The PDK used here is IHP SG13G2 with a modified .lib file: the timing, capacitance and power values were changed, while the .lef, .gds and wire RC files are unchanged. All results below are for the modified .lib, and differ from what the original PDK gives.

File: src/rtl/rs485_cmd_master_if.sv
// Command/response and transceiver-pin bundle for the RS485 command master.
// The master modport is the controller's view; slave is the host/transceiver side.
interface rs485_cmd_master_if;
  logic       cmd_valid;
  logic [3:0] cmd_data;
  logic       cmd_ready;
  logic       rs485_uart_txd;
  logic       rs485_de;
  logic       rs485_uart_rxd;
  logic       rsp_valid;
  logic [3:0] rsp_data;
  logic       rsp_err;
  logic       rsp_timeout;
  logic       busy;

  modport master (
    input  cmd_valid, cmd_data, rs485_uart_rxd,
    output cmd_ready, rs485_uart_txd, rs485_de,
    output rsp_valid, rsp_data, rsp_err, rsp_timeout, busy
  );

  modport slave (
    output cmd_valid, cmd_data, rs485_uart_rxd,
    input  cmd_ready, rs485_uart_txd, rs485_de,
    input  rsp_valid, rsp_data, rsp_err, rsp_timeout, busy
  );
endinterface

File: src/rtl/rs485_cmd_master.sv
// RS485 initiator: sends one 8N1 command byte {4'b0,cmd_data}, turns the
// half-duplex line around and receives the 8N1 key-data reply byte.
module rs485_cmd_master #(
  parameter int CLK_FREQ          = 50000000,
  parameter int UART_BPS          = 115200,
  parameter int TURN_GUARD_BITS   = 1,
  parameter int RESP_TIMEOUT_BITS = 20
) (
  input  logic               sys_clk,
  input  logic               sys_rst_n,
  rs485_cmd_master_if.master bus
);

  localparam int BPS_CNT   = CLK_FREQ / UART_BPS;
  localparam int HALF_CNT  = BPS_CNT / 2;
  localparam int GUARD_CNT = TURN_GUARD_BITS * BPS_CNT;
  localparam int TMO_CNT   = RESP_TIMEOUT_BITS * BPS_CNT;
  localparam int MAX_A     = (BPS_CNT > GUARD_CNT) ? BPS_CNT : GUARD_CNT;
  localparam int MAX_CNT   = (MAX_A > TMO_CNT) ? MAX_A : TMO_CNT;
  localparam int CNT_W     = $clog2(MAX_CNT + 1);
  localparam bit HAS_GUARD = (TURN_GUARD_BITS > 0);

  localparam logic [CNT_W-1:0] CNT_ZERO   = {CNT_W{1'b0}};
  localparam logic [CNT_W-1:0] CNT_ONE    = CNT_W'(1);
  localparam logic [CNT_W-1:0] BPS_LAST   = CNT_W'(BPS_CNT - 1);
  localparam logic [CNT_W-1:0] HALF_LAST  = CNT_W'(HALF_CNT - 1);
  localparam logic [CNT_W-1:0] GUARD_LAST = CNT_W'(GUARD_CNT - 1);
  localparam logic [CNT_W-1:0] TMO_LAST   = CNT_W'(TMO_CNT - 1);

  typedef enum logic [2:0] {
    ST_IDLE     = 3'd0,
    ST_DE_SETUP = 3'd1,
    ST_TX       = 3'd2,
    ST_GUARD    = 3'd3,
    ST_WAIT_RSP = 3'd4,
    ST_RX       = 3'd5
  } state_t;

  // Line level of 8N1 slot idx (0 = start, 1..8 = data LSB first, 9 = stop).
  function automatic logic frame_bit(input logic [3:0] nib, input logic [3:0] idx);
    logic [9:0] frame;
    frame = {1'b1, 4'b0000, nib, 1'b0};
    if (idx <= 4'd9) begin
      return frame[idx];
    end else begin
      return 1'b1;
    end
  endfunction

  state_t           state_r, state_s;
  logic [CNT_W-1:0] cnt_r, cnt_s;
  logic [CNT_W-1:0] tmo_r, tmo_s;
  logic [3:0]       bit_r, bit_s;
  logic [3:0]       cmd_r, cmd_s;
  logic [7:0]       rx_byte_r, rx_byte_s;
  logic [3:0]       rsp_data_r, rsp_data_s;
  logic             rsp_valid_r, rsp_valid_s;
  logic             rsp_err_r, rsp_err_s;
  logic             rsp_tmo_r, rsp_tmo_s;
  logic             txd_r, de_r, ready_r, busy_r;
  logic             rx_meta_r, rx_sync_r, rx_prev_r;
  logic             rx_fall_s;
  logic             sample_s;

  assign rx_fall_s = rx_prev_r & ~rx_sync_r;

  // Two-flop synchronizer for the asynchronous receive line plus edge history
  always_ff @(posedge sys_clk) begin
    if (!sys_rst_n) begin
      rx_meta_r <= 1'b1;
      rx_sync_r <= 1'b1;
      rx_prev_r <= 1'b1;
    end else begin
      rx_meta_r <= bus.rs485_uart_rxd;
      rx_sync_r <= rx_meta_r;
      rx_prev_r <= rx_sync_r;
    end
  end

  // Next-state, bit/baud/timeout counter and response computation
  always_comb begin
    state_s     = state_r;
    cnt_s       = cnt_r;
    tmo_s       = tmo_r;
    bit_s       = bit_r;
    cmd_s       = cmd_r;
    rx_byte_s   = rx_byte_r;
    rsp_data_s  = rsp_data_r;
    rsp_valid_s = 1'b0;
    rsp_err_s   = 1'b0;
    rsp_tmo_s   = 1'b0;
    sample_s    = 1'b0;
    case (state_r)
      ST_IDLE: begin
        cnt_s = CNT_ZERO;
        bit_s = 4'd0;
        if (bus.cmd_valid && ready_r) begin
          cmd_s   = bus.cmd_data;
          state_s = ST_DE_SETUP;
        end else begin
          state_s = ST_IDLE;
        end
      end
      ST_DE_SETUP: begin
        if (cnt_r == BPS_LAST) begin
          cnt_s   = CNT_ZERO;
          bit_s   = 4'd0;
          state_s = ST_TX;
        end else begin
          cnt_s = cnt_r + CNT_ONE;
        end
      end
      ST_TX: begin
        if (cnt_r == BPS_LAST) begin
          cnt_s = CNT_ZERO;
          if (bit_r == 4'd9) begin
            bit_s   = 4'd0;
            tmo_s   = CNT_ZERO;
            state_s = HAS_GUARD ? ST_GUARD : ST_WAIT_RSP;
          end else begin
            bit_s = bit_r + 4'd1;
          end
        end else begin
          cnt_s = cnt_r + CNT_ONE;
        end
      end
      ST_GUARD: begin
        if (cnt_r == GUARD_LAST) begin
          cnt_s   = CNT_ZERO;
          tmo_s   = CNT_ZERO;
          state_s = ST_WAIT_RSP;
        end else begin
          cnt_s = cnt_r + CNT_ONE;
        end
      end
      ST_WAIT_RSP: begin
        if (tmo_r == TMO_LAST) begin
          rsp_tmo_s = 1'b1;
          state_s   = ST_IDLE;
        end else if (rx_fall_s) begin
          cnt_s   = CNT_ZERO;
          bit_s   = 4'd0;
          state_s = ST_RX;
        end else begin
          tmo_s = tmo_r + CNT_ONE;
        end
      end
      ST_RX: begin
        // Start bit is checked at half a bit, later slots one full bit apart.
        sample_s = (bit_r == 4'd0) ? (cnt_r == HALF_LAST) : (cnt_r == BPS_LAST);
        if (sample_s) begin
          cnt_s = CNT_ZERO;
          if (bit_r == 4'd0) begin
            if (rx_sync_r) begin
              state_s = ST_WAIT_RSP;
            end else begin
              bit_s = 4'd1;
            end
          end else if (bit_r == 4'd9) begin
            rsp_valid_s = 1'b1;
            rsp_err_s   = ~rx_sync_r | (rx_byte_r[7:4] != 4'b0000);
            rsp_data_s  = rx_byte_r[3:0];
            state_s     = ST_IDLE;
          end else begin
            rx_byte_s = {rx_sync_r, rx_byte_r[7:1]};
            bit_s     = bit_r + 4'd1;
          end
        end else begin
          cnt_s = cnt_r + CNT_ONE;
        end
      end
      default: begin
        state_s = ST_IDLE;
      end
    endcase
  end

  // State, counters and registered outputs (outputs follow the next state)
  always_ff @(posedge sys_clk) begin
    if (!sys_rst_n) begin
      state_r     <= ST_IDLE;
      cnt_r       <= CNT_ZERO;
      tmo_r       <= CNT_ZERO;
      bit_r       <= 4'd0;
      cmd_r       <= 4'd0;
      rx_byte_r   <= 8'd0;
      rsp_data_r  <= 4'd0;
      rsp_valid_r <= 1'b0;
      rsp_err_r   <= 1'b0;
      rsp_tmo_r   <= 1'b0;
      txd_r       <= 1'b1;
      de_r        <= 1'b0;
      ready_r     <= 1'b0;
      busy_r      <= 1'b0;
    end else begin
      state_r     <= state_s;
      cnt_r       <= cnt_s;
      tmo_r       <= tmo_s;
      bit_r       <= bit_s;
      cmd_r       <= cmd_s;
      rx_byte_r   <= rx_byte_s;
      rsp_data_r  <= rsp_data_s;
      rsp_valid_r <= rsp_valid_s;
      rsp_err_r   <= rsp_err_s;
      rsp_tmo_r   <= rsp_tmo_s;
      txd_r       <= (state_s == ST_TX) ? frame_bit(cmd_s, bit_s) : 1'b1;
      de_r        <= (state_s == ST_DE_SETUP) || (state_s == ST_TX) || (state_s == ST_GUARD);
      ready_r     <= (state_s == ST_IDLE);
      busy_r      <= (state_s != ST_IDLE);
    end
  end

  assign bus.cmd_ready      = ready_r;
  assign bus.rs485_uart_txd = txd_r;
  assign bus.rs485_de       = de_r;
  assign bus.rsp_valid      = rsp_valid_r;
  assign bus.rsp_data       = rsp_data_r;
  assign bus.rsp_err        = rsp_err_r;
  assign bus.rsp_timeout    = rsp_tmo_r;
  assign bus.busy           = busy_r;

endmodule
File: src/flat_wrapper.sv
// flat-port wrapper written by rule: the top's interface ports become plain ports
module rs485_cmd_master_flat 
#(
  parameter int CLK_FREQ          = 50000000,
  parameter int UART_BPS          = 115200,
  parameter int TURN_GUARD_BITS   = 1,
  parameter int RESP_TIMEOUT_BITS = 20
)
  (sys_clk, sys_rst_n, bus_cmd_valid, bus_cmd_data, bus_rs485_uart_rxd, bus_cmd_ready, bus_rs485_uart_txd, bus_rs485_de, bus_rsp_valid, bus_rsp_data, bus_rsp_err, bus_rsp_timeout, bus_busy);
  rs485_cmd_master_if bus_i ();
  input  logic sys_clk;
  input  logic sys_rst_n;
  input wire logic [$bits(bus_i.cmd_valid)-1:0] bus_cmd_valid;
  input wire logic [$bits(bus_i.cmd_data)-1:0] bus_cmd_data;
  input wire logic [$bits(bus_i.rs485_uart_rxd)-1:0] bus_rs485_uart_rxd;
  output wire logic [$bits(bus_i.cmd_ready)-1:0] bus_cmd_ready;
  output wire logic [$bits(bus_i.rs485_uart_txd)-1:0] bus_rs485_uart_txd;
  output wire logic [$bits(bus_i.rs485_de)-1:0] bus_rs485_de;
  output wire logic [$bits(bus_i.rsp_valid)-1:0] bus_rsp_valid;
  output wire logic [$bits(bus_i.rsp_data)-1:0] bus_rsp_data;
  output wire logic [$bits(bus_i.rsp_err)-1:0] bus_rsp_err;
  output wire logic [$bits(bus_i.rsp_timeout)-1:0] bus_rsp_timeout;
  output wire logic [$bits(bus_i.busy)-1:0] bus_busy;
  assign bus_i.cmd_valid = bus_cmd_valid;
  assign bus_i.cmd_data = bus_cmd_data;
  assign bus_i.rs485_uart_rxd = bus_rs485_uart_rxd;
  assign bus_cmd_ready = bus_i.cmd_ready;
  assign bus_rs485_uart_txd = bus_i.rs485_uart_txd;
  assign bus_rs485_de = bus_i.rs485_de;
  assign bus_rsp_valid = bus_i.rsp_valid;
  assign bus_rsp_data = bus_i.rsp_data;
  assign bus_rsp_err = bus_i.rsp_err;
  assign bus_rsp_timeout = bus_i.rsp_timeout;
  assign bus_busy = bus_i.busy;
  rs485_cmd_master #(.CLK_FREQ(CLK_FREQ), .UART_BPS(UART_BPS), .TURN_GUARD_BITS(TURN_GUARD_BITS), .RESP_TIMEOUT_BITS(RESP_TIMEOUT_BITS)) u_core (.sys_clk(sys_clk), .sys_rst_n(sys_rst_n), .bus(bus_i));
endmodule
File: config.mk
export PLATFORM = ihp-sg13g2
export DESIGN_NAME = rs485_cmd_master_flat
export DESIGN_NICKNAME = d
export VERILOG_FILES = /design/src/rtl/rs485_cmd_master_if.sv /design/src/rtl/rs485_cmd_master.sv /design/src/flat_wrapper.sv
export SDC_FILE = /design/constraint.sdc
export NUM_CORES = 1
export LEC_CHECK = 0
export ABC_AREA = 1
export BUFFER_PORTS_ARGS = -buffer_cell sg13g2_buf_2
export CAP_MARGIN = 20
export CORE_AREA = 25 25 134 137
export DETAILED_ROUTE_END_ITERATION = 7
export DIE_AREA = 0 0 159 162
export LIB_FILES = /design/modified/sg13g2_stdcell_typ_1p20V_25C.lib
export PLACE_DENSITY = 0.83
export SYNTH_ARGS = -nofsm -noshare
export SYNTH_HDL_FRONTEND = slang
export SYNTH_SLANG_ARGS = --single-unit
File: constraint.sdc
create_clock -name sys_clk -period 1 [get_ports sys_clk]
set_clock_uncertainty 0.05 [all_clocks]
set_input_delay 0.3 -clock sys_clk [delete_from_list [all_inputs] [get_ports sys_clk]]
set_output_delay 0.3 -clock sys_clk [all_outputs]
set_load 0.05 [all_outputs]
File: ihp-sg13g2_excerpts/config.mk
# Some lines of ihp-sg13g2/config.mk
# The design's config.mk overrides what is set with ?=.
export DONT_USE_CELLS += \
sg13g2_lgcp_1 \
sg13g2_sighold \
sg13g2_slgcp_1 \
sg13g2_dfrbp_2
export MIN_ROUTING_LAYER    ?= Metal2
export MAX_ROUTING_LAYER    ?= Metal5
File: ihp-sg13g2_excerpts/tech.lef
# Some lines of ihp-sg13g2/lef/sg13g2_tech.lef
LAYER Metal2
  TYPE ROUTING ;
  DIRECTION VERTICAL ;
  PITCH 0.48 ;
  WIDTH 0.20 ;
END Metal2
LAYER Metal3
  TYPE ROUTING ;
  DIRECTION HORIZONTAL ;
  PITCH 0.42 ;
  WIDTH 0.20 ;
END Metal3
LAYER Metal4
  TYPE ROUTING ;
  DIRECTION VERTICAL ;
  PITCH 0.48 ;
  WIDTH 0.20 ;
END Metal4
LAYER Metal5
  TYPE ROUTING ;
  DIRECTION HORIZONTAL ;
  PITCH 0.42 ;
  WIDTH 0.20 ;
END Metal5
# Some lines of ihp-sg13g2/lef/sg13g2_stdcell.lef
SITE CoreSite
  CLASS CORE ;
  SIZE 0.48 BY 3.78 ;
END CoreSite
File: ihp-sg13g2_excerpts/setRC.tcl
# Some lines of ihp-sg13g2/setRC.tcl
# Resistance in kohm and capacitance in pF, per um of wire. Final timing uses extracted values instead.
set_layer_rc -layer Metal2 -resistance 2.53519E-03 -capacitance 1.69121E-04
set_layer_rc -layer Metal3 -resistance 1.54329E-03 -capacitance 1.82832E-04
set_layer_rc -layer Metal4 -resistance 6.31424E-04 -capacitance 1.66454E-04
set_layer_rc -layer Metal5 -resistance 6.84051E-04 -capacitance 8.57431E-05
set_wire_rc -signal -resistance 2.07259E-03 -capacitance 1.73072E-04
set_wire_rc -clock -resistance 2.48603E-03 -capacitance 1.44812E-04
File: ihp-sg13g2_excerpts/modified/cells.lib
/* Modified .lib (not the original IHP SG13G2 values) */
/* Excerpt of the modified library that the flow read. It holds, for a selection of cell families,
   the type with the most total area after synthesis of the first run. It also covers part of the
   worst setup path after layout of the first run. Delay tables are given for some arcs of that
   path, cut to the rows and columns near its slews and loads. Further tables are examples, with
   their first few index points only. Everything else is left out. */
/* /design/modified/sg13g2_stdcell_typ_1p20V_25C.lib (modified) */
library (sg13g2_stdcell_typ_1p20V_25C) {
  delay_model : table_lookup;
  capacitive_load_unit (1,pf);
  leakage_power_unit : "1pW";
  time_unit : "1ns";
  voltage_unit : "1V";
  input_threshold_pct_fall : 50;
  input_threshold_pct_rise : 50;
  nom_voltage : 1.2;
  output_threshold_pct_fall : 50;
  output_threshold_pct_rise : 50;
  slew_lower_threshold_pct_fall : 20;
  slew_lower_threshold_pct_rise : 20;
  slew_upper_threshold_pct_fall : 80;
  slew_upper_threshold_pct_rise : 80;
  power_lut_template (POWER_7x7ds1) {
    variable_1 : input_transition_time;
    variable_2 : total_output_net_capacitance;
  }
  lu_table_template (TIMING_DELAY_7x7ds1) {
    variable_1 : input_net_transition;
    variable_2 : total_output_net_capacitance;
  }
  power_lut_template (passive_POWER_7x1ds1) {
    variable_1 : input_transition_time;
  }
  cell (sg13g2_a21oi_1) {
    area : 9.072;
    cell_leakage_power : 70.9757;
    pin (Y) {
      direction : "output";
      function : "!((A1*A2)+B1)";
      timing () {
        related_pin : "A1";
        timing_sense : negative_unate;
        timing_type : combinational;
        cell_rise (TIMING_DELAY_7x7ds1) {
          index_1 ("0.0186, 0.0966, 0.174");
          index_2 ("0.001, 0.0234, 0.039");
          values ( \
            "0.0408119, 0.155472, 0.2338", \
            "0.0632036, 0.183711, 0.262409", \
            "0.0754608, 0.207453, 0.287152" \
          );
        }
      }
    }
    pin (A1) {
      direction : "input";
      capacitance : 0.0020796;
    }
    pin (A2) {
      direction : "input";
      capacitance : 0.00210415;
    }
    pin (B1) {
      direction : "input";
      capacitance : 0.00198602;
    }
  }
  cell (sg13g2_and3_1) {
    area : 12.7008;
    cell_leakage_power : 80.6641;
    pin (X) {
      direction : "output";
      function : "(A*B*C)";
      timing () {
        related_pin : "A";
        timing_sense : positive_unate;
        timing_type : combinational;
        cell_rise (TIMING_DELAY_7x7ds1) {
          index_1 ("0.0186, 0.0966, 0.174");
          index_2 ("0.001, 0.0234");
          values ( \
            "0.0961934, 0.177094", \
            "0.130219, 0.211665", \
            "0.154988, 0.238077" \
          );
        }
      }
    }
    pin (A) {
      direction : "input";
      capacitance : 0.001775;
    }
    pin (B) {
      direction : "input";
      capacitance : 0.00176009;
    }
    pin (C) {
      direction : "input";
      capacitance : 0.00176574;
    }
  }
  cell (sg13g2_buf_1) {
    area : 7.2576;
    cell_leakage_power : 88.2536;
    pin (X) {
      direction : "output";
      function : "A";
      timing () {
        related_pin : "A";
        timing_sense : positive_unate;
        timing_type : combinational;
        cell_fall (TIMING_DELAY_7x7ds1) {
          index_1 ("0.0186, 0.0966, 0.174");
          index_2 ("0.001, 0.0234");
          values ( \
            "0.0384698, 0.0787604", \
            "0.0624013, 0.103759", \
            "0.0769573, 0.119329" \
          );
        }
      }
    }
    pin (A) {
      direction : "input";
      capacitance : 0.00203705;
    }
  }
  cell (sg13g2_dfrbpq_1) {
    area : 48.9888;
    cell_leakage_power : 214.417;
    pin (Q) {
      direction : "output";
      function : "IQ";
    }
    pin (CLK) {
      direction : "input";
      capacitance : 0.00265889;
      internal_power () {
        rise_power (passive_POWER_7x1ds1) {
          index_1 ("0.0186, 0.0966, 0.174");
          values ( \
            "0.0190005, 0.0183361, 0.0183815" \
          );
        }
      }
    }
    pin (D) {
      direction : "input";
      capacitance : 0.00136284;
    }
    pin (RESET_B) {
      direction : "input";
      capacitance : 0.00488319;
    }
    ff (IQ,IQN) {
      clear : "RESET_B'";
      clocked_on : "CLK";
      next_state : "D";
    }
  }
  cell (sg13g2_dfrbpq_2) {
    area : 50.8032;
    pin (Q) {
      direction : "output";
      function : "IQ";
      timing () {
        related_pin : "CLK";
        timing_sense : non_unate;
        timing_type : rising_edge;
        cell_rise (TIMING_DELAY_7x7ds1) {
          index_1 ("0.0186, 0.0966");
          index_2 ("0.001, 0.0468, 0.078");
          values ( \
            "0.170829, 0.24403, 0.28846", \
            "0.209129, 0.282321, 0.326717" \
          );
        }
      }
    }
    pin (CLK) {
      direction : "input";
      capacitance : 0.0026679;
    }
    pin (D) {
      direction : "input";
      capacitance : 0.00136635;
    }
    pin (RESET_B) {
      direction : "input";
      capacitance : 0.00492549;
    }
    ff (IQ,IQN) {
      clear : "RESET_B'";
      clocked_on : "CLK";
      next_state : "D";
    }
  }
  cell (sg13g2_inv_1) {
    area : 5.4432;
    cell_leakage_power : 38.432;
    pin (Y) {
      direction : "output";
      function : "!(A)";
      timing () {
        related_pin : "A";
        timing_sense : negative_unate;
        timing_type : combinational;
        cell_fall (TIMING_DELAY_7x7ds1) {
          index_1 ("0.0186, 0.0966");
          index_2 ("0.001, 0.0234, 0.039");
          values ( \
            "0.0161059, 0.05844, 0.0863525", \
            "0.0321442, 0.0954585, 0.12594" \
          );
        }
      }
    }
    pin (A) {
      direction : "input";
      capacitance : 0.00298215;
    }
  }
  cell (sg13g2_mux2_1) {
    area : 18.144;
    cell_leakage_power : 128.096;
    pin (X) {
      direction : "output";
      function : "(!S*A0)+(S*A1)";
      timing () {
        related_pin : "A0";
        timing_sense : positive_unate;
        timing_type : combinational;
        cell_rise (TIMING_DELAY_7x7ds1) {
          index_1 ("0.0186, 0.0966, 0.174");
          index_2 ("0.001, 0.0234");
          values ( \
            "0.0567666, 0.107509", \
            "0.0822841, 0.133266", \
            "0.0996486, 0.151272" \
          );
        }
      }
    }
    pin (A0) {
      direction : "input";
      capacitance : 0.00289177;
    }
    pin (A1) {
      direction : "input";
      capacitance : 0.00299999;
    }
    pin (S) {
      direction : "input";
      capacitance : 0.00525232;
    }
  }
  cell (sg13g2_nand2_1) {
    area : 7.2576;
    cell_leakage_power : 50.3723;
    pin (Y) {
      direction : "output";
      function : "!(A*B)";
      internal_power () {
        related_pin : "B";
        rise_power (POWER_7x7ds1) {
          index_1 ("0.0186, 0.0966");
          index_2 ("0.001, 0.0234, 0.039");
          values ( \
            "0.00328004, 0.00352812, 0.00348662", \
            "0.00302352, 0.00329922, 0.00330796" \
          );
        }
      }
    }
    pin (A) {
      direction : "input";
      capacitance : 0.00207787;
    }
    pin (B) {
      direction : "input";
      capacitance : 0.00214425;
    }
  }
  cell (sg13g2_nand2_2) {
    area : 10.8864;
    pin (Y) {
      direction : "output";
      function : "!(A*B)";
      timing () {
        related_pin : "A";
        timing_sense : negative_unate;
        timing_type : combinational;
        cell_fall (TIMING_DELAY_7x7ds1) {
          index_1 ("0.0186, 0.0966, 0.174");
          index_2 ("0.001, 0.0468");
          values ( \
            "0.0208192, 0.0963652", \
            "0.0364982, 0.127414", \
            "0.0453446, 0.154382" \
          );
        }
      }
    }
    pin (A) {
      direction : "input";
      capacitance : 0.00402597;
    }
    pin (B) {
      direction : "input";
      capacitance : 0.00411345;
    }
  }
  cell (sg13g2_nor2_1) {
    area : 7.2576;
    cell_leakage_power : 31.5109;
    pin (Y) {
      direction : "output";
      function : "!(A+B)";
      internal_power () {
        related_pin : "B";
        rise_power (POWER_7x7ds1) {
          index_1 ("0.0186, 0.0966, 0.174");
          index_2 ("0.001, 0.0234");
          values ( \
            "0.0033279, 0.00395035", \
            "0.00320362, 0.00357298", \
            "0.00343319, 0.00354003" \
          );
        }
      }
    }
    pin (A) {
      direction : "input";
      capacitance : 0.00316231;
    }
    pin (B) {
      direction : "input";
      capacitance : 0.00303582;
    }
  }
  cell (sg13g2_nor2b_1) {
    area : 9.072;
    pin (Y) {
      direction : "output";
      function : "!(A+!B_N)";
      timing () {
        related_pin : "A";
        timing_sense : negative_unate;
        timing_type : combinational;
        cell_rise (TIMING_DELAY_7x7ds1) {
          index_1 ("0.0186, 0.0966");
          index_2 ("0.001, 0.0234, 0.039");
          values ( \
            "0.0226061, 0.107576, 0.165284", \
            "0.0372826, 0.13015, 0.187932" \
          );
        }
      }
    }
    pin (A) {
      direction : "input";
      capacitance : 0.00304042;
    }
    pin (B_N) {
      direction : "input";
      capacitance : 0.00235657;
    }
  }
  cell (sg13g2_o21ai_1) {
    area : 9.072;
    cell_leakage_power : 68.3856;
    pin (Y) {
      direction : "output";
      function : "!((A1+A2)*B1)";
      timing () {
        related_pin : "A2";
        timing_sense : negative_unate;
        timing_type : combinational;
        cell_rise (TIMING_DELAY_7x7ds1) {
          index_1 ("0.0186, 0.0966, 0.174");
          index_2 ("0.001, 0.0234");
          values ( \
            "0.0356751, 0.131982", \
            "0.0536174, 0.153715", \
            "0.0662106, 0.174945" \
          );
        }
      }
    }
    pin (A1) {
      direction : "input";
      capacitance : 0.00289953;
    }
    pin (A2) {
      direction : "input";
      capacitance : 0.00287292;
    }
    pin (B1) {
      direction : "input";
      capacitance : 0.00276028;
    }
  }
  cell (sg13g2_or2_1) {
    area : 9.072;
    cell_leakage_power : 47.1069;
    pin (X) {
      direction : "output";
      function : "(A+B)";
      timing () {
        related_pin : "A";
        timing_sense : positive_unate;
        timing_type : combinational;
        cell_rise (TIMING_DELAY_7x7ds1) {
          index_1 ("0.0186, 0.0966");
          index_2 ("0.001, 0.0234, 0.039");
          values ( \
            "0.0383294, 0.0831919, 0.112726", \
            "0.0636007, 0.108819, 0.13839" \
          );
        }
      }
    }
    pin (A) {
      direction : "input";
      capacitance : 0.00207375;
    }
    pin (B) {
      direction : "input";
      capacitance : 0.00192958;
    }
  }
  cell (sg13g2_tiehi) {
    area : 7.2576;
    cell_leakage_power : 41.2269;
    pin (L_HI) {
      direction : "output";
      function : "1";
    }
  }
  cell (sg13g2_xnor2_1) {
    area : 14.5152;
    cell_leakage_power : 75.9591;
    pin (Y) {
      direction : "output";
      function : "!(A^B)";
      timing () {
        related_pin : "A";
        timing_sense : non_unate;
        timing_type : combinational;
        cell_rise (TIMING_DELAY_7x7ds1) {
          index_1 ("0.0186, 0.0966, 0.174");
          index_2 ("0.001, 0.0234, 0.039");
          values ( \
            "0.0473246, 0.162181, 0.240422", \
            "0.0712859, 0.190167, 0.268725", \
            "0.0861711, 0.214339, 0.293575" \
          );
        }
      }
    }
    pin (A) {
      direction : "input";
      capacitance : 0.0047223;
    }
    pin (B) {
      direction : "input";
      capacitance : 0.00427418;
    }
  }
}
The following results are with the modified .lib, not the original.
== Word level (Yosys, flattened, before mapping) ==
Index checks and enable logic that the tools add are counted.

* Flip-flop bits (word level): 61
* Bits in latches: 0
* Memory bits (writable): 0
* ROM bits: 0
* Input bits: 8
* Word-level logic and storage cells: 107
* Memories: 0

* Add/sub/neg operators: 3
* Multiply operators: 0
* Div/mod/pow operators: 0
* Magnitude comparators: 2
* Equality and inequality tests: 18
* Shifts and indexed selects: 0
* Multiplexer cells: 40
* Bitwise gates (word level): 8
* Reductions and logical operators: 19

{| class="wikitable"
|+ Operator list
! cell !! count
|-
| $mux 14 || 9
|-
| $pmux 14 s4 || 1
|-
| $mux 4 || 11
|-
| $pmux 14 s3 || 1
|-
| $mux 3 || 10
|-
| $add 14x1->14 const B || 2
|-
| $pmux 4 s5 || 1
|-
| $pmux 3 s6 || 1
|-
| $eq 14x14->1 const B || 1
|-
| $eq 14x8->1 const B || 1
|-
| $eq 14x9->1 const B || 1
|-
| $eq 3x2->1 const B || 4
|-
| $ne 2x1->1 const B || 4
|-
| $reduce_and 4->1 || 2
|-
| $reduce_bool 4->1 || 2
|-
| $eq 3x1->1 const B || 2
|-
| $eq 3x3->1 const B || 2
|-
| $logic_not 3->1 || 2
|-
| $not 1->1 || 6
|-
| $reduce_and 3->1 || 2
|-
| $reduce_and 6->1 || 1
|-
| $reduce_bool 3->1 || 2
|-
| $lt 4x5->1 const B || 1
|-
| $mux 1 || 5
|-
| 14 further kinds || 16
|}

== Depth between registers and ports, before layout ==
Gate-level depths: netlist of the first run.

* Word-level depth: 8
* Mapped depth: 16
* Depth with buffers taken out: 16

== Worst setup path before layout of the first run ==
No wires, ideal clock.

* Path kind: register -> register
* Start: register u_core.cnt_r[8]
* End: register u_core.tmo_r[13]
* Library setup time: 0.118 ns
* Arrival time: 0.840 ns
* Data required time: 0.832 ns
* Path slack: -0.008 ns
* Cell stages (with the launch flop): 16
* Clock period less this slack: 1.008 ns
* Cells stage by stage: dfrbpq_1 -> inv_2 -> nor2_2 -> nand2_1 -> nor2_2 -> nand2_2 -> nand2_1 -> nor2b_2 -> nand2b_2 -> inv_4 -> nand3_1 -> nor3_2 -> nand2_2 -> inv_2 -> nor2_1 -> nor2_1

* Word-level cells in the longest chain between the ends: 3
* Elaborated cells on any way between the ends: 4

{| class="wikitable"
|+ Ends and longest elaborated chain
! item !! RTL line !! text
|-
| start, declared || rs485_cmd_master.sv:51 || <nowiki>logic [CNT_W-1:0] cnt_r, cnt_s;</nowiki>
|-
| start signal, assigned || rs485_cmd_master.sv:197 || <nowiki>cnt_r <= cnt_s;</nowiki>
|-
| $eq 14x9->1 (*) || rs485_cmd_master.sv:114, rs485_cmd_master.sv:128 ||
|-
| $ne 2x1->1 (no line) || - ||
|-
| $reduce_and 6->1 (no line) (*) || - ||
|-
| end signal, assigned || rs485_cmd_master.sv:198 || <nowiki>tmo_r <= tmo_s;</nowiki>
|-
| end, declared || rs485_cmd_master.sv:52 || <nowiki>logic [CNT_W-1:0] tmo_r, tmo_s;</nowiki>
|}

Mark *: on every way between the ends. The rest lies on a longest branch, timed or not.
A chain may end at the register's enable or synchronous reset.

== Final worst setup path of the first run ==
* Start: register u_core.state_r[0]
* End: register u_core.txd_r, in the netlist u_core.bus.rs485_uart_txd

* Word-level cells in the longest chain between the ends: 6
* Elaborated cells on any way between the ends: 24

{| class="wikitable"
|+ Ends and longest elaborated chain
! item !! RTL line !! text
|-
| start, declared || rs485_cmd_master.sv:50 || <nowiki>state_t state_r, state_s;</nowiki>
|-
| start signal, assigned || rs485_cmd_master.sv:196 || <nowiki>state_r <= state_s;</nowiki>
|-
| branches (longest 6 deep; another with $le 4x4->1) || - ||
|-
| end signal, assigned || rs485_cmd_master.sv:206 || <nowiki>txd_r <= (state_s == ST_TX) ? frame_bit(cmd_s, bit_s) : 1'b1;</nowiki>
|-
| end, declared || rs485_cmd_master.sv:60 || <nowiki>logic txd_r, de_r, ready_r, busy_r;</nowiki>
|}

Several ways; the timed one is not identified. The select of a mux whose other input is x is not followed.

== Cells and area after synthesis of the first run, for the excerpt's cell types ==
{| class="wikitable"
|+ Cells by type
! cell type !! count !! area of all instances (um^2)
|-
| dfrbpq_1 || 61 || 2988.3
|-
| nor2_1 || 89 || 645.9
|-
| nand2_1 || 69 || 500.8
|-
| inv_1 || 64 || 348.4
|-
| o21ai_1 || 31 || 281.2
|-
| a21oi_1 || 19 || 172.4
|-
| nor2b_1 || 17 || 154.2
|-
| nand2_2 || 10 || 108.9
|-
| buf_1 || 5 || 36.3
|-
| and3_1 || 2 || 25.4
|-
| mux2_1 || 1 || 18.1
|-
| xnor2_1 || 1 || 14.5
|-
| or2_1 || 1 || 9.1
|-
| tiehi || 1 || 7.3
|-
| other types (18) || 102 || 1095.8
|-
| all cells || 473 || 6406.6
|}

== Slew, load and delay along the final worst setup path of the first run ==
With extracted wires. A load is pins plus wire; the timer also models wire resistance, so a delay can differ from the table's value at that load.

* Path kind: register -> register
* Launch clock arrival: 0.2232 ns

{| class="wikitable"
|+ Arc by arc
! cell type !! arc !! edges !! wire delay to the input (ns) !! input slew (ns) !! fanout !! load capacitance (pF) !! arc delay (ns)
|-
| dfrbpq_2 || CLK -> Q || rise -> rise || 0.0000 || 0.0207 || 4 || 0.0242 || 0.2087
|-
| buf_1 || A -> X || rise -> rise || 0.0005 || 0.0620 || 2 || 0.0172 || 0.0844
|-
| nand2_1 || B -> Y || rise -> fall || 0.0002 || 0.0569 || 2 || 0.0115 || 0.0703
|-
| nor2_1 || B -> Y || fall -> rise || 0.0002 || 0.0608 || 2 || 0.0074 || 0.0559
|-
| inv_1 || A -> Y || rise -> fall || 0.0001 || 0.0528 || 1 || 0.0066 || 0.0359
|-
| nor3_2 || A -> Y || fall -> rise || 0.0000 || 0.0257 || 2 || 0.0124 || 0.0788
|-
| nor2b_1 || A -> Y || rise -> fall || 0.0002 || 0.0699 || 2 || 0.0089 || 0.0384
|-
| buf_1 || A -> X || fall -> fall || 0.0001 || 0.0275 || 1 || 0.0081 || 0.0540
|-
| nor2b_1 || A -> Y || fall -> rise || 0.0001 || 0.0250 || 1 || 0.0112 || 0.0629
|-
| nor2b_2 || A -> Y || rise -> fall || 0.0002 || 0.0691 || 3 || 0.0131 || 0.0332
|-
| o21ai_1 || A2 -> Y || fall -> rise || 0.0002 || 0.0239 || 1 || 0.0059 || 0.0580
|-
| nand2_2 || A -> Y || rise -> fall || 0.0001 || 0.0566 || 1 || 0.0083 || 0.0416
|-
| nor2b_2 || A -> Y || fall -> rise || 0.0001 || 0.0316 || 1 || 0.0047 || 0.0290
|-
| nand2_2 || A -> Y || rise -> fall || 0.0000 || 0.0250 || 1 || 0.0077 || 0.0332
|-
| nand2_2 || B -> Y || fall -> rise || 0.0001 || 0.0263 || 1 || 0.0019 || 0.0213
|}

* Arrival time: 1.1308 ns
* Data required time: 1.0620 ns
* Path slack: -0.0688 ns

The following results are with the modified .lib, not the original.
==> results by stage, run 1 <==
Outcome:
- The run finished, with violations left.
- The checks that failed: max-fanout violations, negative setup slack.

Routing:
- For this block, wires on Metal2 add up to 7810 um.
- Wire segments on Metal3 add up to 5000 um in the final route.
- Once detail routing completed, the nets flagged for antenna violations numbered 0.
- Wire segments on Metal4 add up to 1140 um in the final route.
- The total vias in the final route is 3804.
- Wires add up to 14000 um.
- Before antenna repair, the detailed router went through 7 iterations.
- The number of violations reported at the end of detailed-routing iteration 0 is 319.
- The mean routed wirelength per cell is 20.0 um.
- The detailed-route DRC error count is 0.
- Dividing the detail-routed via count by the number of cells gives 5.45.

Worst setup path:
- The setup path with the least slack is of type reg2reg.
- The type of origin of the critical path is a flop.
- The kind of cell with the highest combined delay along the critical path is simple AND/OR/NAND/NOR gates.
- The category of the worst setup path capture point is a flop.
- Data on the critical path arrives at its endpoint at 1.13 ns.
- STA puts the critical path data required time at 1.06 ns.
- The maximum cell stage delay along the critical path is 0.21 ns.
- Traced cell by cell, the critical path runs through buf_1, nand2_1, nor2_1, inv_1, nor3_2, nor2b_1, buf_1, nor2b_1, nor2b_2, o21ai_1, nand2_2, nor2b_2, nand2_2, nand2_2.
- The count of buffer and inverter cells on the critical path is 3.
- Of all nets on the critical path, the largest fanout is 4.
- The most prevalent standard cell on the critical path is sg13g2_nand2_2.
- The slowest cell on the critical path is sg13g2_dfrbpq_2.

Yosys:
- In the post-synthesis netlist, the biggest area contributors are sg13g2_dfrbpq_1 47%, sg13g2_nor2_1 10%, sg13g2_nand2_1 7.8%.
- Summing every instance area after synthesis gives 6410 um^2.
- The Yosys warning count is 1.
- After synthesis, the netlist uses 32 different library cells.
- By count the netlist is led by 89 x sg13g2_nor2_1, 69 x sg13g2_nand2_1, 64 x sg13g2_inv_1.
- The sequential-to-total area share from yosys stat is 0.466.
- The average size of a mapped cell is 13.5 um^2.
- By instance count, the leading cell after synthesis is sg13g2_nor2_1.
- The top cell type by total area after synthesis is sg13g2_dfrbpq_1.
- Of the post-synthesis cell area, the dominant cell type holds 0.466.
- The top flip-flop cell by instance count after synthesis is sg13g2_dfrbpq_1.
- Counting every instance in the synthesized netlist gives 473.
- The post-synthesis sequential element count is 61.

Floorplan:
- The tap cell count is 0.
- The floorplan die area is 25800 um^2.
- The die extent in y is 162 um.
- The total area inside the core boundary comes to 11900 um^2.
- The number of rows in the core area is 29.
- The initial utilization of the core area, before any placement, comes to 0.539.
- The width of the chip is 159 um.
- The number of primary I/O pins is 19.

Timing:
- The total count of hold-check failures in the final report came to 0.
- The final-report setup violation count is 33.
- The number of max-fanout violations in the final report is 1.
- Once routing completed, OpenROAD measured the worst setup slack at -0.0688 ns.
- The fmax is 0.936 GHz.
- The number of pins with negative max-slew slack in the final report is 0.
- The routed design could run at a clock period as short as 1.07 ns.
- The worst hold margin is 0.149 ns.
- Dividing the final minimum period by the clock period gives 1.07.
- Measured against its own limit, the worst slew margin works out to 0.938.
- Setup repair after global routing could not meet its margin everywhere.
- The slew at the pin closest to its max-slew limit is 0.155 ns.
- Setup total negative slack on the finished layout was measured at -1.00 ns.

Final layout:
- After routing the design area is 8800 um^2.
- Of the cells placed in the final design, the portion with a size suffix greater than 1 is 0.264.
- At the end of the flow the core is filled with cells to 0.740.
- The layout overhead on the synthesized area is 37.3%.
- After filler insertion, the fill cell instance count of the layout stands at 508.
- The final-stage net count is 705.
- The number of diodes is 0.

Power and ir drop:
- The maximum vdd ir drop is 10300 uV.
- The static leakage power is 0.167 uW.
- For this design the ratio of total power to cell area is 896 nW/um^2.

CTS:
- At the later pin of the worst-skew pair, clock insertion delay measures 0.23 ns.
- Buffers inserted during clock tree synthesis total 17.
- The clock tree from TritonCTS is built.
- The number of clock sinks is 61.
- The root cell of the clock tree is sg13g2_buf_4.
- The H-tree generated during clock tree synthesis spans 4 levels.
- After clock tree synthesis, the clock-pin slew on the worst setup and hold paths is 0.02 ns.
- The largest buffer count on any clock path is 2.

Flow run:
- Max-cap violations in this run came to 0.

GRT:
- Entering global routing, the biggest net connects 17 pins.
- The residual overflow from global routing is 0.
- For this run, the total global-route usage over all layers was measured as 0.0682.
- The number of global-route vias before repair came to 3608.
- The first-pass GRT wire length is 20700 um.
- The number of antenna violations at the first check in global routing is 0.

Place:
- The setup slack after placement is -0.0674 ns.
- The placed instances occupy a cell area of 7780 um^2.
- Summed over all nets, the half-perimeter wirelength after detailed placement is 9370 um.
- In this run the tool buffered the top-level ports with 18 buffer cells.
- The congestion estimate from routability-driven global placement came to 0.471.

Hold path:
- The worst hold path belongs to the class in2reg.
cell type report:
class | instances | area [um^2] | area share
Multi-Input combinational cell | 334 | 3240 | 0.368
Sequential cell | 61 | 3020 | 0.343
Timing Repair Buffer | 152 | 1280 | 0.146
Tie cell | 61 | 443 | 0.0503
Inverter | 70 | 410 | 0.0466
Clock buffer | 17 | 392 | 0.0446
Clock inverter | 3 | 16.3 | 0.00186
routing by layer:
layer / vias to the layer above / GRT usage / share of wire
Metal5: - / 0 / 0.0011
Metal3: 197 / 0.0939 / 0.36
Metal4: 2 / 0.00369 / 0.081
Metal1: 1948 / - / -
Metal2: 1657 / 0.188 / 0.56
per-stage QoR:
stage | total power, uW | cells
finish | 7880 | 698
global route | 8040 | 698
CTS | 7850 | 687
detailed placement | 6030 | 650
global placement | 6030 | 650
floorplan | 5960 | 533
placed cells by master (no fill, tap or decap), drive strengths merged, types with 2 or more instances in the layout:
cell type,synthesis,final
and3,2,2
nand4,3,3
a21o,5,5
nor4,5,5
nor2b,20,20
nor3,35,35
nor2,98,98
nand2b,8,8
inv,70,73
nand2,79,79
dfrbpq,61,61
buf,7,169
nand3,21,21
o21ai,31,31
a22oi,2,2
a21oi,19,19
a221oi,2,2
tiehi,1,61
flip-flops by register name (all words and copies together), names as in the netlist:
| register | count |
|---|---|
| u_core.cmd_r | 4 |
| u_core.bit_r | 4 |
| u_core.bus.rsp_valid | 1 |
| u_core.bus.rsp_data | 4 |
| u_core.bus.cmd_ready | 1 |
| u_core.rx_prev_r | 1 |
| u_core.bus.rsp_err | 1 |
| u_core.bus.rsp_timeout | 1 |
| u_core.cnt_r | 14 |
| u_core.rx_meta_r | 1 |
| u_core.tmo_r | 14 |
| u_core.rx_byte_r | 8 |
| u_core.state_r | 3 |
| u_core.bus.rs485_uart_txd | 1 |
| u_core.rx_sync_r | 1 |
| u_core.bus.rs485_de | 1 |
| u_core.bus.busy | 1 |
path summary, 6_finish.rpt:
check | slack [ns] | cells after the start | endpoint | startpoint
max | -0.07 | 14 | u_core.bus.rs485_uart_txd$_SDFF_PN1_ | u_core.state_r[0]$_SDFF_PN0_
max reg2reg | -0.07 | 14 | u_core.bus.rs485_uart_txd$_SDFF_PN1_ | u_core.state_r[0]$_SDFF_PN0_
min | 0.15 | 2 | u_core.rx_meta_r$_SDFF_PN1_ | bus_rs485_uart_rxd
min reg2reg | 0.20 | 1 | u_core.rx_sync_r$_SDFF_PN1_ | u_core.rx_meta_r$_SDFF_PN1_
power breakdown:
group / internal (uW) / switching, uW
sequential: 5750 / 11.3
combinational: 132 / 176
clock: 1150 / 670
worst register-to-register path, stage delays in order (launching register included):
cell and delay (ns):
sg13g2_dfrbpq_2 0.21, sg13g2_buf_1 0.08, sg13g2_nand2_1 0.07, sg13g2_nor2_1 0.06, sg13g2_inv_1 0.04, sg13g2_nor3_2 0.08, sg13g2_nor2b_1 0.04, sg13g2_buf_1 0.05
sg13g2_nor2b_1 0.06, sg13g2_nor2b_2 0.03, sg13g2_o21ai_1 0.06, sg13g2_nand2_2 0.04, sg13g2_nor2b_2 0.03, sg13g2_nand2_2 0.03, sg13g2_nand2_2 0.02
cell families (layout without fill, tap and decap cells):
family,count (synthesis),in the layout,share of synthesized area
simple gates,272,272,0.365
buf+inv,77,242,0.0717
flops,61,61,0.466
compound gates,59,59,0.0886
xor+xnor,2,2,0.00453
other cells,1,61,0.00113
mux,1,1,0.00283
timing repair:
action	4_1_cts	5_1_grt
hold buffers	0	0
pin swaps	10	13
setup buffers	17	16
resized for setup	31	72
endpoints found under the setup margin	34	45
Power figures use the tool's default switching activity.
==> run 2: changes to the inputs <==
CORE_AREA = 25 25 162 165   (was 25 25 134 137)
DIE_AREA = 0 0 187 190   (was 0 0 159 162)
PLACE_DENSITY = 0.58   (was 0.83)
The following results are with the modified .lib, not the original.
==> results by stage, run 2 (synthesis results as in run 1) <==
Routing:
- The average via count per standard cell is 4.92 (was 5.45).
- The mean routed wirelength per cell is 17.7 um (was 20.0 um).
- The number of violations reported at the end of detailed-routing iteration 0 was 175 (was 319).
- The total vias in the final route is 3645 (was 3804).
- The routed wire length came to 13100 um (was 14000 um).
- The post-route antenna net violation count is 0 (unchanged).
- The first-pass iteration count of the detailed router is 4 (was 7).
- The detailed-route DRC error count is 0 (unchanged).

GRT:
- The residual overflow from global routing is 0 (unchanged).
- The largest net degree at the start of global routing is 17 (unchanged).
- The global-route total usage across every layer is 0.0501 (was 0.0682).
- The first-pass GRT wire length was 20700 um (about the same).
- The number of antenna violations at the first check in global routing is 0 (unchanged).
- The number of global-route vias before repair was 3621 (was 3608).

Timing:
- The total count of hold-check failures in the final report is 0 (unchanged).
- The fmax is 0.936 GHz (about the same).
- The number of max-fanout violations in the final report is 1 (unchanged).
- The slew at the pin closest to its max-slew limit was 0.156 ns (was 0.155 ns).
- The fraction of the cycle the final worst path needs is 1.07 (about the same).
- The worst slew slack as a fraction of its limit is 0.938 (about the same).
- The post-route minimum period was 1.07 ns (about the same).
- The worst-case setup margin in the final layout came to -0.0687 ns (was -0.0688 ns).
- The number of pins with negative max-slew slack in the final report came to 0 (unchanged).
- The final-report setup violation count came to 24 (was 33).
- The setup TNS is -0.571 ns (was -1.00 ns).
- Unrepaired setup endpoints after global routing: yes (unchanged).

Final layout:
- Highest-count cells in the layout ignoring fill and taps: 147 x sg13g2_buf_1, 71 x sg13g2_nor2_1, 61 x sg13g2_tiehi, 59 x sg13g2_inv_1, 46 x sg13g2_nand2_1 (was 109 x sg13g2_buf_1, 71 x sg13g2_nor2_1, 61 x sg13g2_inv_1, 61 x sg13g2_tiehi, 47 x sg13g2_nand2_1).
- The final-stage net count was 736 (was 705).
- The share of layout cells above drive strength 1 is 0.266 (was 0.264).
- Largest registers ranked by flip-flop count: u_core.cnt_r x14, u_core.tmo_r x14, u_core.rx_byte_r x8 (unchanged).
- The final cell count without fillers is 741 (was 698).
- The number of inserted filler cells in the final layout came to 1137 (was 508).
- The most frequent standard cell in the layout excluding fill and tap cells is sg13g2_buf_1 (unchanged).
- The number of diodes is 0 (unchanged).
- The area taken by flip-flops and latches was 3020 um^2 (about the same).
- The area of the multi-input gates is 3270 um^2 (was 3240 um^2).
- The layout overhead on the synthesized area came to 44.6% (was 37.3%).

CTS:
- The number of clock sinks came to 61 (unchanged).
- The clock-pin slew on the worst setup and hold paths is 0.02 ns (about the same).
- The count of hold buffers inserted by post-cts repair was 0 (unchanged).
- The clock latency of the later-clocked register in the worst-skew pair came to 0.22 ns (was 0.23 ns).
- The clock tree from TritonCTS is built (unchanged).
- The root cell of the clock tree is sg13g2_buf_4 (unchanged).
- The largest buffer count on any clock path is 2 (unchanged).
- The total number of H-tree levels came to 4 (unchanged).
- The number of buffers created by CTS is 17 (unchanged).

Place:
- The total of buffers placed on input and output ports is 18 (unchanged).
- The number of cells after detailed placement is 684 (was 650).
- The final HPWL from detailed placement is 9620 um (was 9370 um).
- The weighted congestion reported at the end of routability-driven placement was 0.451 (was 0.471).

Power and ir drop:
- The total power consumption of the routed design was 8070 uW (was 7880 uW).
- The static leakage power is 0.426 uW (was 0.167 uW).
- The power per standard cell area was 871 nW/um^2 (was 896 nW/um^2).
- The maximum vdd ir drop is 31400 uV (was 10300 uV).

Floorplan:
- The total core area is 18600 um^2 (was 11900 um^2).
- The tap cell count was 0 (unchanged).
- The floorplan die area is 35500 um^2 (was 25800 um^2).
- The width of the chip was 187 um (was 159 um).
- The number of primary I/O pins was 19 (unchanged).
- The number of rows in the core area is 36 (was 29).
- The die extent in y came to 190 um (was 162 um).
- The starting density of the core is 0.345 (was 0.539).

Flow run:
- The max-capacitance violation count is 0 (unchanged).

Hold path:
- The type of the most critical hold path is in2reg (unchanged).

Worst setup path:
- The arrival time at the worst endpoint is 1.12 ns (was 1.13 ns).
- The peak fanout along the critical path is 5 (was 4).
- The category of the worst setup path capture point is a flop (unchanged).
- The type of origin of the critical path is a flop (unchanged).
- The worst path required time is 1.05 ns (was 1.06 ns).
- The start-to-end type of the worst setup path was reg2reg (unchanged).

Outcome:
- Violations in the final reports: max-fanout violations, negative setup slack (unchanged).
- Run status: finished with violations (unchanged).
==> run 2: changes by cell type in the layout (fill, tap and decap cells not counted), moves of 2 or more <==
cell / change
sg13g2_buf_8: +5
sg13g2_buf_4: -2
sg13g2_inv_1: -2
sg13g2_buf_1: +38
==> run 2: worst max-delay path: stages, from the launching register on <==
cell,delay [ns]
sg13g2_dfrbpq_2,0.20
sg13g2_inv_2,0.03
sg13g2_nor2_2,0.05
sg13g2_nand2_2,0.04
sg13g2_nor2_2,0.04
sg13g2_nand2_2,0.06
sg13g2_nor2_2,0.05
sg13g2_nor2_1,0.02
sg13g2_nand2b_2,0.12
sg13g2_nor3_2,0.08
sg13g2_nor2b_2,0.08
sg13g2_nor2b_1,0.08
sg13g2_nor2_1,0.03
sg13g2_nor3_2,0.03
==> run 2: layout make-up <==
type | count | share of cell area
Inverter | 70 | 0.0458
Sequential cell | 61 | 0.326
Multi-Input combinational cell | 334 | 0.353
Clock inverter | 3 | 0.00176
Tie cell | 61 | 0.0478
Timing Repair Buffer | 183 | 0.175
Clock buffer | 29 | 0.0517
==> run 2: power breakdown <==
part           internal, uW  switching [uW]
registers              5740            10.7
logic                   129             167
clock network          1280             744
==> run 2: per-stage QoR <==
step / cell area [um^2] / setup slack, ns / utilization / hold WS, ns
after floorplan: 6840 / 0.00135 / - / 0.186
after global placement: 8060 / -0.0602 / 0.434 / 0.193
after detailed placement: 8060 / -0.0916 / 0.434 / 0.194
after CTS: 8830 / -0.0536 / 0.476 / 0.138
after global routing: 9260 / -0.164 / 0.499 / 0.134
final: 9260 / -0.0687 / 0.499 / 0.151
==> run 2: timing repair <==
action | in CTS | in global routing
resized for setup | 50 | 69
endpoints found under the setup margin | 40 | 51
setup buffers | 13 | 25
cloned | 0 | 0
pin swaps | 13 | 28
==> run 2: worst paths after layout <==
kind                                         to  depth (start not counted)  slack, ns                          from
hold / removal      u_core.rx_meta_r$_SDFF_PN1_                          2       0.15            bus_rs485_uart_rxd
setup reg to reg  u_core.tmo_r[11]$_SDFFE_PN0P_                         13      -0.07  u_core.cnt_r[0]$_SDFFE_PN0P_
setup / recovery  u_core.tmo_r[11]$_SDFFE_PN0P_                         13      -0.07  u_core.cnt_r[0]$_SDFFE_PN0P_
hold reg to reg     u_core.rx_sync_r$_SDFF_PN1_                          1       0.20   u_core.rx_meta_r$_SDFF_PN1_
==> run 2: per-layer routing <==
layer   routed length (um)  global-route usage
Metal2                7400               0.127
Metal3                5170              0.0780
Metal4                 559                   0
Metal5                   0                   0
